==> src/rtl/bj_round_sequencer_pkg.sv <==
// Shared types and constants for the blackjack round sequencer.
// State encoding, result codes and default game limits live here.
package bj_round_sequencer_pkg;

  typedef enum logic [3:0] {
    ST_IDLE    = 4'd0,
    ST_DEAL_P1 = 4'd1,
    ST_DEAL_D1 = 4'd2,
    ST_DEAL_P2 = 4'd3,
    ST_DEAL_D2 = 4'd4,
    ST_PLAYER  = 4'd5,
    ST_P_DRAW  = 4'd6,
    ST_DEALER  = 4'd7,
    ST_D_DRAW  = 4'd8,
    ST_SETTLE  = 4'd9,
    ST_DONE    = 4'd10
  } state_e;

  localparam logic [1:0] RES_NONE = 2'b00;
  localparam logic [1:0] RES_LOSE = 2'b01;
  localparam logic [1:0] RES_WIN  = 2'b11;
  localparam logic [1:0] RES_PUSH = 2'b10;

  localparam int DEFAULT_HAND_W       = 6;
  localparam int DEFAULT_DEALER_STAND = 17;
  localparam int DEFAULT_BUST_LIMIT   = 21;

  // States that own an outstanding card request.
  function automatic logic is_draw_state(input state_e s);
    return (s == ST_DEAL_P1) || (s == ST_DEAL_D1) || (s == ST_DEAL_P2) ||
           (s == ST_DEAL_D2) || (s == ST_P_DRAW)  || (s == ST_D_DRAW);
  endfunction

  // Anything outside the legal 2..11 range is scored as a ten.
  function automatic logic [3:0] sanitize_card(input logic [3:0] v);
    return ((v < 4'd2) || (v > 4'd11)) ? 4'd10 : v;
  endfunction

endpackage

==> src/rtl/bj_hand_accum.sv <==
// One hand register: sanitises the card, saturating add, optional soft aces.
// Build option: define SOFT_ACE_EN to demote aces from 11 to 1 on overflow.
module bj_hand_accum
  import bj_round_sequencer_pkg::*;
#(
  parameter int HAND_W     = DEFAULT_HAND_W,
  parameter int BUST_LIMIT = DEFAULT_BUST_LIMIT
) (
  input  logic              clk_i,
  input  logic              rst_i,
  input  logic              clr_i,
  input  logic              add_i,
  input  logic [3:0]        card_i,
  output logic [HAND_W-1:0] total_o,
  output logic [HAND_W-1:0] total_next_o
);

  localparam logic [HAND_W:0] SAT_MAX = {1'b0, {HAND_W{1'b1}}};
  localparam logic [HAND_W:0] BUST_X  = (HAND_W+1)'(BUST_LIMIT);
  localparam logic [HAND_W:0] TEN_X   = (HAND_W+1)'(10);

  logic [HAND_W-1:0] total_q, total_d;
  logic [3:0]        card_s;
  logic [HAND_W:0]   sum_raw;
  logic [HAND_W:0]   sum_adj;
  logic [HAND_W-1:0] sum_sat;

  assign card_s  = sanitize_card(card_i);
  assign sum_raw = {1'b0, total_q} + {{(HAND_W-3){1'b0}}, card_s};

`ifdef SOFT_ACE_EN
  logic [1:0] aces_q, aces_d;
  logic [1:0] aces_inc;
  logic [1:0] aces_after;

  // At most one ace is demoted per incoming card.
  always_comb begin
    aces_inc   = aces_q;
    aces_after = aces_q;
    sum_adj    = sum_raw;
    if ((card_s == 4'd11) && (aces_q != 2'd3)) begin
      aces_inc = aces_q + 2'd1;
    end
    aces_after = aces_inc;
    if ((sum_raw > BUST_X) && (aces_inc != 2'd0)) begin
      sum_adj    = sum_raw - TEN_X;
      aces_after = aces_inc - 2'd1;
    end
  end

  always_comb begin
    aces_d = aces_q;
    if (clr_i) begin
      aces_d = 2'd0;
    end else if (add_i) begin
      aces_d = aces_after;
    end
  end

  always_ff @(posedge clk_i or posedge rst_i) begin
    if (rst_i) begin
      aces_q <= 2'd0;
    end else begin
      aces_q <= aces_d;
    end
  end
`else
  always_comb begin
    sum_adj = sum_raw;
  end
`endif

  assign sum_sat = (sum_adj > SAT_MAX) ? SAT_MAX[HAND_W-1:0] : sum_adj[HAND_W-1:0];

  always_comb begin
    total_d = total_q;
    if (clr_i) begin
      total_d = '0;
    end else if (add_i) begin
      total_d = sum_sat;
    end
  end

  always_ff @(posedge clk_i or posedge rst_i) begin
    if (rst_i) begin
      total_q <= '0;
    end else begin
      total_q <= total_d;
    end
  end

  assign total_o      = total_q;
  assign total_next_o = sum_sat;

endmodule

==> src/rtl/bj_round_sequencer.sv <==
// Blackjack round controller: deal, player turn, dealer auto-draw, settle.
// Honours SOFT_ACE_EN through the bj_hand_accum instances.
module bj_round_sequencer
  import bj_round_sequencer_pkg::*;
#(
  parameter int HAND_W       = DEFAULT_HAND_W,
  parameter int DEALER_STAND = DEFAULT_DEALER_STAND,
  parameter int BUST_LIMIT   = DEFAULT_BUST_LIMIT
) (
  input  logic              Clock,
  input  logic              reset,
  input  logic              start,
  input  logic              hit,
  input  logic              stand,
  output logic              card_req,
  input  logic              card_ack,
  input  logic [3:0]        card_val,
  output logic              card_to_dealer,
  output logic [HAND_W-1:0] phand,
  output logic [HAND_W-1:0] dhand,
  output logic [1:0]        result,
  output logic              busy,
  output logic [3:0]        dbg_state_o
);

  localparam logic [HAND_W-1:0] BUST_H  = HAND_W'(BUST_LIMIT);
  localparam logic [HAND_W-1:0] STAND_H = HAND_W'(DEALER_STAND);

  // Card handshake: card_req is held high in a draw state until the cycle
  // card_ack is seen with card_req high; that cycle transfers card_val.
  // card_req is registered and drops the cycle after the transfer, so two
  // requests are always separated by at least one low cycle.
  state_e            state_q, state_d;
  logic              card_req_q, card_req_d;
  logic [1:0]        result_q, result_d;
  logic              accept;
  logic              p_add, d_add, hands_clr;
  logic [HAND_W-1:0] p_next, d_next;

  assign accept    = card_req_q & card_ack;
  assign hands_clr = ((state_q == ST_IDLE) || (state_q == ST_DONE)) & start;
  assign p_add     = accept & ((state_q == ST_DEAL_P1) || (state_q == ST_DEAL_P2) ||
                               (state_q == ST_P_DRAW));
  assign d_add     = accept & ((state_q == ST_DEAL_D1) || (state_q == ST_DEAL_D2) ||
                               (state_q == ST_D_DRAW));

  bj_hand_accum #(.HAND_W(HAND_W), .BUST_LIMIT(BUST_LIMIT)) u_player (
    .clk_i        (Clock),
    .rst_i        (reset),
    .clr_i        (hands_clr),
    .add_i        (p_add),
    .card_i       (card_val),
    .total_o      (phand),
    .total_next_o (p_next)
  );

  bj_hand_accum #(.HAND_W(HAND_W), .BUST_LIMIT(BUST_LIMIT)) u_dealer (
    .clk_i        (Clock),
    .rst_i        (reset),
    .clr_i        (hands_clr),
    .add_i        (d_add),
    .card_i       (card_val),
    .total_o      (dhand),
    .total_next_o (d_next)
  );

  always_comb begin
    state_d  = state_q;
    result_d = result_q;
    case (state_q)
      ST_IDLE, ST_DONE: begin
        if (start) begin
          state_d  = ST_DEAL_P1;
          result_d = RES_NONE;
        end
      end
      ST_DEAL_P1: if (accept) state_d = ST_DEAL_D1;
      ST_DEAL_D1: if (accept) state_d = ST_DEAL_P2;
      ST_DEAL_P2: if (accept) state_d = ST_DEAL_D2;
      ST_DEAL_D2: if (accept) state_d = ST_PLAYER;
      ST_PLAYER: begin
        // stand beats a simultaneous hit; a hand sitting at the limit may only stand
        if (stand) begin
          state_d = ST_DEALER;
        end else if (hit && (phand != BUST_H)) begin
          state_d = ST_P_DRAW;
        end
      end
      ST_P_DRAW: begin
        if (accept) begin
          if (p_next > BUST_H) begin
            state_d  = ST_DONE;
            result_d = RES_LOSE;
          end else begin
            state_d = ST_PLAYER;
          end
        end
      end
      ST_DEALER: state_d = (dhand < STAND_H) ? ST_D_DRAW : ST_SETTLE;
      ST_D_DRAW: if (accept) state_d = ST_DEALER;
      ST_SETTLE: begin
        state_d = ST_DONE;
        if (dhand > BUST_H) begin
          result_d = RES_WIN;
        end else if (phand > dhand) begin
          result_d = RES_WIN;
        end else if (phand == dhand) begin
          result_d = RES_PUSH;
        end else begin
          result_d = RES_LOSE;
        end
      end
      default: state_d = ST_IDLE;
    endcase
  end

  assign card_req_d = is_draw_state(state_d) & ~accept;

  always_ff @(posedge Clock or posedge reset) begin
    if (reset) begin
      state_q    <= ST_IDLE;
      card_req_q <= 1'b0;
      result_q   <= RES_NONE;
    end else begin
      state_q    <= state_d;
      card_req_q <= card_req_d;
      result_q   <= result_d;
    end
  end

  assign card_req       = card_req_q;
  assign card_to_dealer = (state_q == ST_DEAL_D1) || (state_q == ST_DEAL_D2) ||
                          (state_q == ST_D_DRAW);
  assign result         = result_q;
  assign busy           = (state_q != ST_IDLE) && (state_q != ST_DONE);
  assign dbg_state_o    = state_q;

endmodule

==> config.mk <==
export PLATFORM = ihp-sg13g2
export DESIGN_NAME = bj_round_sequencer
export DESIGN_NICKNAME = d
export VERILOG_FILES = /design/src/rtl/bj_round_sequencer_pkg.sv /design/src/rtl/bj_hand_accum.sv /design/src/rtl/bj_round_sequencer.sv
export SDC_FILE = /design/constraint.sdc
export NUM_CORES = 1
export LEC_CHECK = 0
export BUFFER_PORTS_ARGS = -buffer_cell sg13g2_buf_2
export CORE_MARGIN = 20
export CORE_UTILIZATION = 26
export CTS_BUF_LIST = sg13g2_buf_16
export DETAILED_ROUTE_END_ITERATION = 6
export HOLD_SLACK_MARGIN = 0.15
export PLACE_DENSITY = 0.46
export SYNTH_ARGS = -nofsm -noshare
export SYNTH_HDL_FRONTEND = slang
export SYNTH_HIERARCHICAL = 1
export SYNTH_SLANG_ARGS = --single-unit
==> constraint.sdc <==
create_clock -name Clock -period 3.15 [get_ports Clock]
set_input_delay 0.63 -clock Clock [delete_from_list [all_inputs] [get_ports Clock]]
set_output_delay 0.63 -clock Clock [all_outputs]
set_load 0.02 [all_outputs]
==> metrics.md, run 1 <==
| Metric | Value |
|---|---|
| Status | finished, final reports clean |
| Cell area power density | about 430 nW/um^2 |
| Worst-Margin Slew | 0.3197 ns |
| Final hold viol count | 0 |
| CTS sink count | 19 |
| Deepest clock path buffer count | 2 |
| Most frequent cells in the layout | o21ai_1, buf_2, nand2_1 |
| Clk Latency, worst-skew pair | 0.13 ns |
| Tmin final | 2.523 ns |
| Area of the multi-input gates | 2275 sq um |
| Vias in the first global route | ~2.2k |
| Port Buffers | 30 |
| GRT overflow | 0 |
| WL final | 8121 microns |
| Pins over their fanout limit | 0 |
| Largest net degree at the start of global routing | 9 |
| Critical Path End Type | flip-flop |
| Initial Util | 26.90% |
| Fin crit share | between 80% and 90% |
| Sequential Area | just over 900 sq um |
| Die area | 24570 sq um |
| WP data required | roughly 3.2 ns |
| Final setup fails | 0 |
| Post-route ant nets | 0 |
| Num rows | 30 |
| Core area | 13170 sq um |
| Ports | 31 |
| Startpoint Class | input port |
| CTS Buf Count | 5 |
| Chip width | ~160 microns |
| Share of layout cells above drive strength 1 | 12.20% |
| Total of max-cap violations | 0 |
| Clk Tree Root Cell | buf_16 |
| H-Tree Depth | 2 |
| Critical Path Fanout Max | 8 |
| Syn Nets | between 300 and 400 |
| Unrepaired setup endpoints after global routing | false |
| Fmax | 396.4 MHz |
| Nets | 347 |
| Synth Warn # | 5 |
| Via density | ~6.6 |
| Drc violations | 0 |
| Detailed Place HPWL | 6587 microns |
| Slew HR | between 80% and 90% |
| CP Class | input port to flip-flop |
| VDD IR max | 3128 uV |
| Metal4 Use GR | 0% |
| Detailed Routing Iterations Pass 1 | 4 |
| First-pass GRT wire length | around 13000 microns |
| Die Height | 156.7 microns |
| Drt wl/cell | between 20 and 25 microns |
| Metal2 global-route usage | between 10% and 20% |
| Via count | between 2k and 2.5k |
| Clk pin slew, worst setup/hold paths | about 0.020 ns |
| Total track usage | 4.566% |
| Global route hottest layer | Metal2 |
| Synth Instances | about 290 |
| Max-slew violations | 0 |
| Initial antenna violation count | 0 |
| # Post-CTS Setup Buffers | 0 |
| Clk_skew | about 0.0017 ns |
| Resized Gates After CTS | 0 |
| CTS tree | done |
| Hold_buf cts | 0 |
| Static leakage | a little under 600 nW |
| TAP cells | 0 |
| Routing usage on Metal3 | 7.602% |
| Power Total | 1.734 mW |
| Area Overhead vs Synth | 12.85% |
| Ant. Diodes | 0 |
| Mapped Avg Cell Area | approximately 12 sq um |
| Hold WC Path Type | flip-flop to flip-flop |
| DR iter-0 viols | 93 |
| Placer Congestion | 0.4834 |
| Crit path arrival time | 2.52 ns |
| Fillcell total | 949 |
| TNS Setup | 0 ns |
| Netlist area before placement | 3544 sq um |
-- where the power goes --
group / total (mW) / internal, mW / switching (mW)
Sequential: 0.578 / 0.481 / 0.0976
Clock: 0.314 / 0.232 / 0.0815
Combinational: 0.843 / 0.353 / 0.490
-- metal layers --
layer   up-vias  routed length (microns)
Metal1     1135                        -
Metal4        0                      252
Metal2     1047                     4130
Metal5        -                        0
Metal3       33                     3738
-- flip-flops by register name, summed over array words and instances (netlist names) --
signal	count
card_req	1
dbg_state_o	4
result	2
u_dealer/total_o	6
u_player/total_o	6
-- worst max-delay path: stages --
cell	delay (ns)
buf_2	0.08
buf_1	0.14
nor2b_1	0.10
o21ai_1	0.15
nand3b_1	0.22
a22oi_1	0.28
nand3_1	0.14
nand2_1	0.05
a21o_1	0.10
a21o_1	0.15
and2_1	0.12
a221oi_1	0.11
xor2_1	0.13
a221oi_1	0.12
-- layout make-up --
type | instances | area share [%]
Clock buffer | 5 | 5.672
Clock inverter | 1 | 0.1361
Timing Repair Buffer | 47 | 9.936
Inverter | 29 | 4.083
Multi-Input combinational cell | 235 | 56.90
Sequential cell | 19 | 23.28
-- final timing paths --
kind | from | end | slack, ns | cells past startpoint
max in group asynchronous | reset | dbg_state_o[2] | 2.22 | 2
setup reg to reg | u_player/total_o[1] | card_req | 0.95 | 13
min in group asynchronous | reset | u_dealer/total_o[3] | 0.85 | 2
hold / removal | result[1] | result[1] | 0.30 | 2
hold reg to reg | result[1] | result[1] | 0.30 | 2
setup / recovery | card_val[3] | card_req | 0.63 | 14
-- through the flow --
stage | util, % | instance area [sq um] | hold WS, ns | std cells | setup WS (ns)
2_1_floorplan | - | 3544 | 0.3362 | 291 | 0.9227
3_3_place_gp | 28.60 | 3767 | 0.2959 | 330 | 0.5823
3_5_place_dp | 28.60 | 3767 | 0.2910 | 330 | 0.4837
4_1_cts | 30.36 | 3999 | 0.2986 | 336 | 0.6552
5_1_grt | 30.36 | 3999 | 0.3125 | 336 | 0.4577
6_report | 30.36 | 3999 | 0.2956 | 336 | 0.6272
No activity file was read; power rests on OpenSTA's default activity.
==> inputs of run 2 (changes only) <==
--- a/config.mk
+++ b/config.mk
@@ -5,13 +5,14 @@
 export SDC_FILE = /design/constraint.sdc
 export NUM_CORES = 1
 export LEC_CHECK = 0
+export ABC_AREA = 1
 export BUFFER_PORTS_ARGS = -buffer_cell sg13g2_buf_2
 export CORE_MARGIN = 20
 export CORE_UTILIZATION = 26
 export CTS_BUF_LIST = sg13g2_buf_16
 export DETAILED_ROUTE_END_ITERATION = 6
 export HOLD_SLACK_MARGIN = 0.15
-export PLACE_DENSITY = 0.46
+export PLACE_DENSITY = 0.47
 export SYNTH_ARGS = -nofsm -noshare
 export SYNTH_HDL_FRONTEND = slang
 export SYNTH_HIERARCHICAL = 1
==> constraint.sdc (replaced) <==
create_clock -name Clock -period 2.6 [get_ports Clock]
set_input_delay 0.52 -clock Clock [delete_from_list [all_inputs] [get_ports Clock]]
set_output_delay 0.52 -clock Clock [all_outputs]
set_load 0.02 [all_outputs]
==> run 2 against run 1 <==
Against the previous run: synthesized area fell by 15%; clock skew shrank 0.0012 ns; critical path type unchanged; synthesized cell count down 7.9%; final area decreased by 12%; critical path depth is 8 higher; largest power group unchanged; wire length decreased by 19%; die area down 11%.
==> metrics.md, run 2 <==
| Metric | Value |
|---|---|
| Hold WC Path Type | flip-flop to flip-flop |
| Netlist area before placement | 3003 sq um |
| RR Endpoint | card_req |
| Die area | 21750 sq um |
| # Post-CTS Setup Buffers | 0 |
| Worst-Margin Slew | 0.2314 ns |
| Hold_buf cts | 0 |
| Critical Path Fanout Max | 7 |
| Die Height | approximately 150 microns |
| Clk Latency, worst-skew pair | 0.13 ns |
| TAP cells | 0 |
| Dpl ws | about 0.31 ns |
| TNS Setup | 0 ns |
| Via density | 5.534 |
| Hold path endpoint | result[0] |
| Worst r2r src | u_player/total_o[0] |
| Max-slew violations | 0 |
| CTS tree | done |
| CTS Buf Count | 5 |
| Resized Gates After CTS | 0 |
| CP Class | input port to flip-flop |
| Drc violations | 0 |
| Fin crit share | 83.16% |
| Initial Util | 27.49% |
| Final hold viol count | 0 |
| Mapped Avg Cell Area | around 11 sq um |
| Clk pin slew, worst setup/hold paths | 0.02 ns |
| Min-Delay Startpoint | result[0] |
| Num rows | 27 |
| Power Total | 1.924 mW |
| Synth Warn # | 5 |
| Via count | around 1.7k |
| Tmin final | 2.162 ns |
| Final WS setup | 0.4378 ns |
| Status | finished, final reports clean |
| Deepest clock path buffer count | 2 |
| Nets | 318 |
| Ports | 31 |
| Crit path arrival time | 2.18 ns |
| Fillcell total | 779 |
| DR iter-0 viols | 79 |
| Clk Tree Root Cell | buf_16 |
| Area Overhead vs Synth | 17.52% |
| Core area | 10920 sq um |
| Most frequent cells in the layout | nand2_1, inv_1, buf_2 |
| Most common cell after layout, fill and taps aside | nand2_1 |
| Syn Nets | 278 |
| FF-to-FF path depth | 19 |
| VDD IR max | 5301 uV |
| Critical Path End Type | flip-flop |
| Largest net degree at the start of global routing | 9 |
| Share of layout cells above drive strength 1 | 19.54% |
| GRT overflow | 0 |
| Design area | 3529 sq um |
| Pins over their fanout limit | 0 |
| Fmax | 462.5 MHz |
| Sequential Area | about 930 sq um |
| Chip width | around 150 microns |
| Detailed Place HPWL | 5330 microns |
| Drt wl/cell | 21.52 microns |
| WP data required | roughly 2.6 ns |
| Synth Instances | about 270 |
| Ant. Diodes | 0 |
| Hold depth | 2 |
| Slew HR | 90.77% |
| Static leakage | 471.7 nW |
| Post-DP Area | 3297 sq um |
| Area of the multi-input gates | 1827 sq um |
| Cell area power density | 545.1 nW/um^2 |
| Reg2Reg Setup Slack | 0.71 ns |
| Detailed Routing Iterations Pass 1 | 4 |
| First-pass GRT wire length | 10170 microns |
| Final core occ | 32.30% |
| Final Hold Slack | 0.3010 ns |
| Startpoint Class | input port |
| Total of max-cap violations | 0 |
| Fin cells | approximately 310 |
| Post-route ant nets | 0 |
| Port Buffers | 30 |
| Clk_skew | 0.0004671 ns |
| Total track usage | 4.197% |
| WL final | roughly 6600 microns |
| Final setup fails | 0 |
| H-Tree Depth | 2 |
| CTS sink count | 19 |
| Unrepaired setup endpoints after global routing | false |
| Vias in the first global route | roughly 1.7k |
| Initial antenna violation count | 0 |
| Placer Congestion | a little under 0.5 |
| Cell count after placement | 301 |
==> run 2: where the power goes <==
group	switching [mW]	internal, mW
clock	0.103	0.281
sequential	0.130	0.572
combinational	0.503	0.334
total	0.736	1.19
==> run 2: worst max path at each step <==
| stage | startpoint | endpoint | slack [ns] |
|---|---|---|---|
| detailed placement | card_val[3] | card_req | 0.31 |
| finish | card_val[2] | card_req | 0.44 |
| CTS | card_val[3] | card_req | 0.46 |
| global placement | card_val[2] | card_req | 0.35 |
| floorplan | card_val[0] | card_req | 0.65 |
| global route | card_val[3] | card_req | 0.26 |
==> run 2: per-layer routing <==
metal   part of all wire (%)  vias up  wire, microns  GRT usage (%)
Metal2                    53      741           3471          9.974
Metal4                  0.71        0             47              0
Metal3                    47       14           3088          7.135
Metal1                     -      944              -              -
Metal5                     0        -              0              0
==> run 2: worst max-delay path, cell delays in order <==
cell and delay [ns]:
buf_2 0.09, nor2_2 0.06, nand2_2 0.04, nand3_1 0.14, o21ai_1 0.17, nand2_1 0.07, nand2_1 0.07, nand2_2 0.07
nand2_2 0.05, nand3_1 0.14, nand2_1 0.08, nand2_1 0.06, nand2b_1 0.05, nand2_1 0.07, nand2_1 0.04, nand2_1 0.05
nand2_1 0.06, inv_1 0.05, nor2_1 0.10, nand3_1 0.10, nand2_1 0.05, a21oi_1 0.05
==> run 2: layout make-up <==
class / instances / area share [%]
multi-input cells: 208 / 51.77
flip-flops and latches: 19 / 26.38
repair buffers: 33 / 8.329
inverters: 41 / 6.941
clock buffers: 5 / 6.427
clock inverters: 1 / 0.1542
==> inputs of run 3 (changes only) <==
==> constraint.sdc (replaced) <==
create_clock -name Clock -period 2.1 [get_ports Clock]
set_input_delay 0.42 -clock Clock [delete_from_list [all_inputs] [get_ports Clock]]
set_output_delay 0.42 -clock Clock [all_outputs]
set_load 0.02 [all_outputs]
==> run 3 against run 2 <==
Against the previous run: combinational power increased by 29%; sequential cell count stayed put; hold slack improved by 0.0074 ns; non-clock buffer count is 8 higher; critical endpoint unchanged; register-to-register slack worse by 0.34 ns; largest power group unchanged; sequential share of layout area decreased by 0.73 points; global-route usage up 0.15 points; die area stayed put; via count rose by 2.4%; final cell count rose by 2.6%; first-iteration DRC count down 34%; clock-buffer cell count unchanged.
==> metrics.md, run 3 (synthesis results as in run 2) <==
| Metric | Value |
|---|---|
| Detailed Routing Iterations Pass 1 | 4 |
| Initial Util | 27.49% |
| DR iter-0 viols | 52 |
| Static leakage | 464.0 nW |
| First-pass GRT wire length | ~11000 microns |
| Pins over their fanout limit | 0 |
| Clk_skew | 0.001839 ns |
| Routing usage on Metal3 | 7.167% |
| Critical Path Fanout Max | 7 |
| Chip width | 147.5 microns |
| Port Buffers | 30 |
| Clk Tree Root Cell | buf_16 |
| Post-route ant nets | 0 |
| WL final | between 6000 and 7000 microns |
| Hold WC Path Type | flip-flop to flip-flop |
| Power Total | 2.427 mW |
| WL Metal4 | ~47 microns |
| Fin crit share | 92.81% |
| Crit path launch | card_val[3] |
| Total track usage | 4.345% |
| Via density | 5.521 |
| Ant. Diodes | 0 |
| Reg2Reg Setup Slack | between 0.3 and 0.4 ns |
| Via count | between 1.5k and 2k |
| Worst-Margin Slew | 0.2378 ns |
| Die Height | about 150 microns |
| Vias in the first global route | between 1.5k and 2k |
| Detailed Place HPWL | between 5000 and 6000 microns |
| Metal2 wire length | approximately 3600 microns |
| Initial antenna violation count | 0 |
| FF-to-FF path depth | 19 |
| Ports | 31 |
| H-Tree Depth | 2 |
| Most frequent cells in the layout | nand2_1, inv_1, buf_2 |
| Cell area power density | roughly 670 nW/um^2 |
| Drt wl/cell | 21.32 microns |
| Worst r2r src | u_player/total_o[2] |
| Fillcell total | 777 |
| Cell depth of the worst setup path | 22 |
| RR Endpoint | card_req |
| CTS Buf Count | 5 |
| Largest net degree at the start of global routing | 9 |
| Crit path buf inv count | 2 |
| GRT overflow | 0 |
| Slowest cell delay on critical path | around 0.13 ns |
| Status | finished, final reports clean |
| Total of max-cap violations | 0 |
| Num rows | 27 |
| TAP cells | 0 |
| Die area | roughly 22000 sq um |
| Metal4 Use GR | 0% |
| Area Overhead vs Synth | 20.85% |
| CTS tree | done |
| Deepest clock path buffer count | 2 |
| Global route hottest layer | Metal2 |
| Share of layout cells above drive strength 1 | 21.90% |
| Max-slew violations | 0 |
| Metal2 global-route usage | between 10% and 20% |
| Tmin final | 1.949 ns |
| Fmax | 513.1 MHz |
| Placer Congestion | 0.4861 |
| Dpl ws | -0.007755 ns |
| Critical path's slowest cell | o21ai_1 |
| Startpoint Class | input port |
| Clk pin slew, worst setup/hold paths | around 0.02 ns |
| CTS sink count | 19 |
| Most common cell after layout, fill and taps aside | nand2_1 |
| VDD IR max | 9252 uV |
| Clk Latency, worst-skew pair | 0.14 ns |
| Crit path arrival time | 1.96 ns |
| Final hold viol count | 0 |
| Drc violations | 0 |
| Most used cell, CP | nand2_1 |
| Worst setup endpoint | card_req |
| Slew HR | 90.52% |
| WP data required | ~2.1 ns |
| Nets | around 330 |
| Metal3 WL | 3037 microns |
| Critical Path End Type | flip-flop |
| Crit path cell chain | buf_2 > nand2_1 > nand2_1 > o21ai_1 > o21ai_1 > nand2_1 > nand2_1 > nand2_2 > nand2_2 > nand3_1 > buf_4 > nand2_1 > nand2b_1 > nand2_2 > nand3_1 > nand2_2 > nor2_2 > nor2b_2 > nand2_1 > nand3_1 > nand2_1 > a21oi_1 |
| CP Class | input port to flip-flop |
| Critical path's top delay family | simple AND/OR/NAND/NOR gates |
| Core area | 10920 sq um |
| Hold_buf cts | 0 |
| Final setup fails | 0 |
| Final WS setup | 0.1511 ns |
run 3: cell types whose count changed in the layout (fill, tap and decap cells not counted):
cell	delta
nor3_2	+1
buf_4	+1
nor2_1	-2
nor3_1	-1
a21oi_2	+1
buf_1	+7
nand2_1	-4
nor2_2	+2
a21oi_1	-1
nand2_2	+4
run 3: area by class of cell:
class / instances / area (sq um) / share of cell area [%]
inverters: 41 / 244.9 / 6.750
clock buffers: 5 / 226.8 / 6.250
clock inverters: 1 / 5.443 / 0.1500
multi-input cells: 208 / 1862 / 51.30
repair buffers: 41 / 359.3 / 9.900
flip-flops and latches: 19 / 930.8 / 25.65
run 3: repair_timing:
item | in CTS | in global routing
endpoints found under the hold margin | 0 | 0
setup buffers | 0 | 2
endpoints found under the setup margin | 0 | 3
resized for setup | 0 | 8
run 3: worst min-delay path by stage:
stage	startpoint	endpoint	cells after the start	slack [ns]
final	result[1]	result[1]	1	0.31
after global placement	result[0]	result[0]	2	0.30
after detailed placement	result[0]	result[0]	2	0.31
after floorplan	result[0]	result[0]	2	0.33
after global routing	result[1]	result[1]	1	0.32
after CTS	result[1]	result[1]	1	0.31
run 3: where the power goes:
group          internal, mW  switching, mW
combinational         0.436          0.648
sequential            0.708          0.151
clock                 0.348          0.135
run 3: through the flow:
stage / instances / util [%] / hold slack (ns) / TNS (ns) / cell area [sq um]
after floorplan: 268 / - / 0.3264 / 0 / 3003
after global placement: 307 / 30.58 / 0.2993 / 0 / 3340
after detailed placement: 307 / 30.58 / 0.3060 / -0.007755 / 3340
after CTS: 313 / 32.70 / 0.3124 / 0 / 3573
after global routing: 315 / 33.22 / 0.3247 / -0.02231 / 3629
final: 315 / 33.22 / 0.3083 / 0 / 3629
run 3: metal layers:
metal	vias to the layer above	share of wire [%]
Metal1	958	-
Metal2	767	54
Metal3	14	45
Metal4	0	0.70
Metal5	-	0
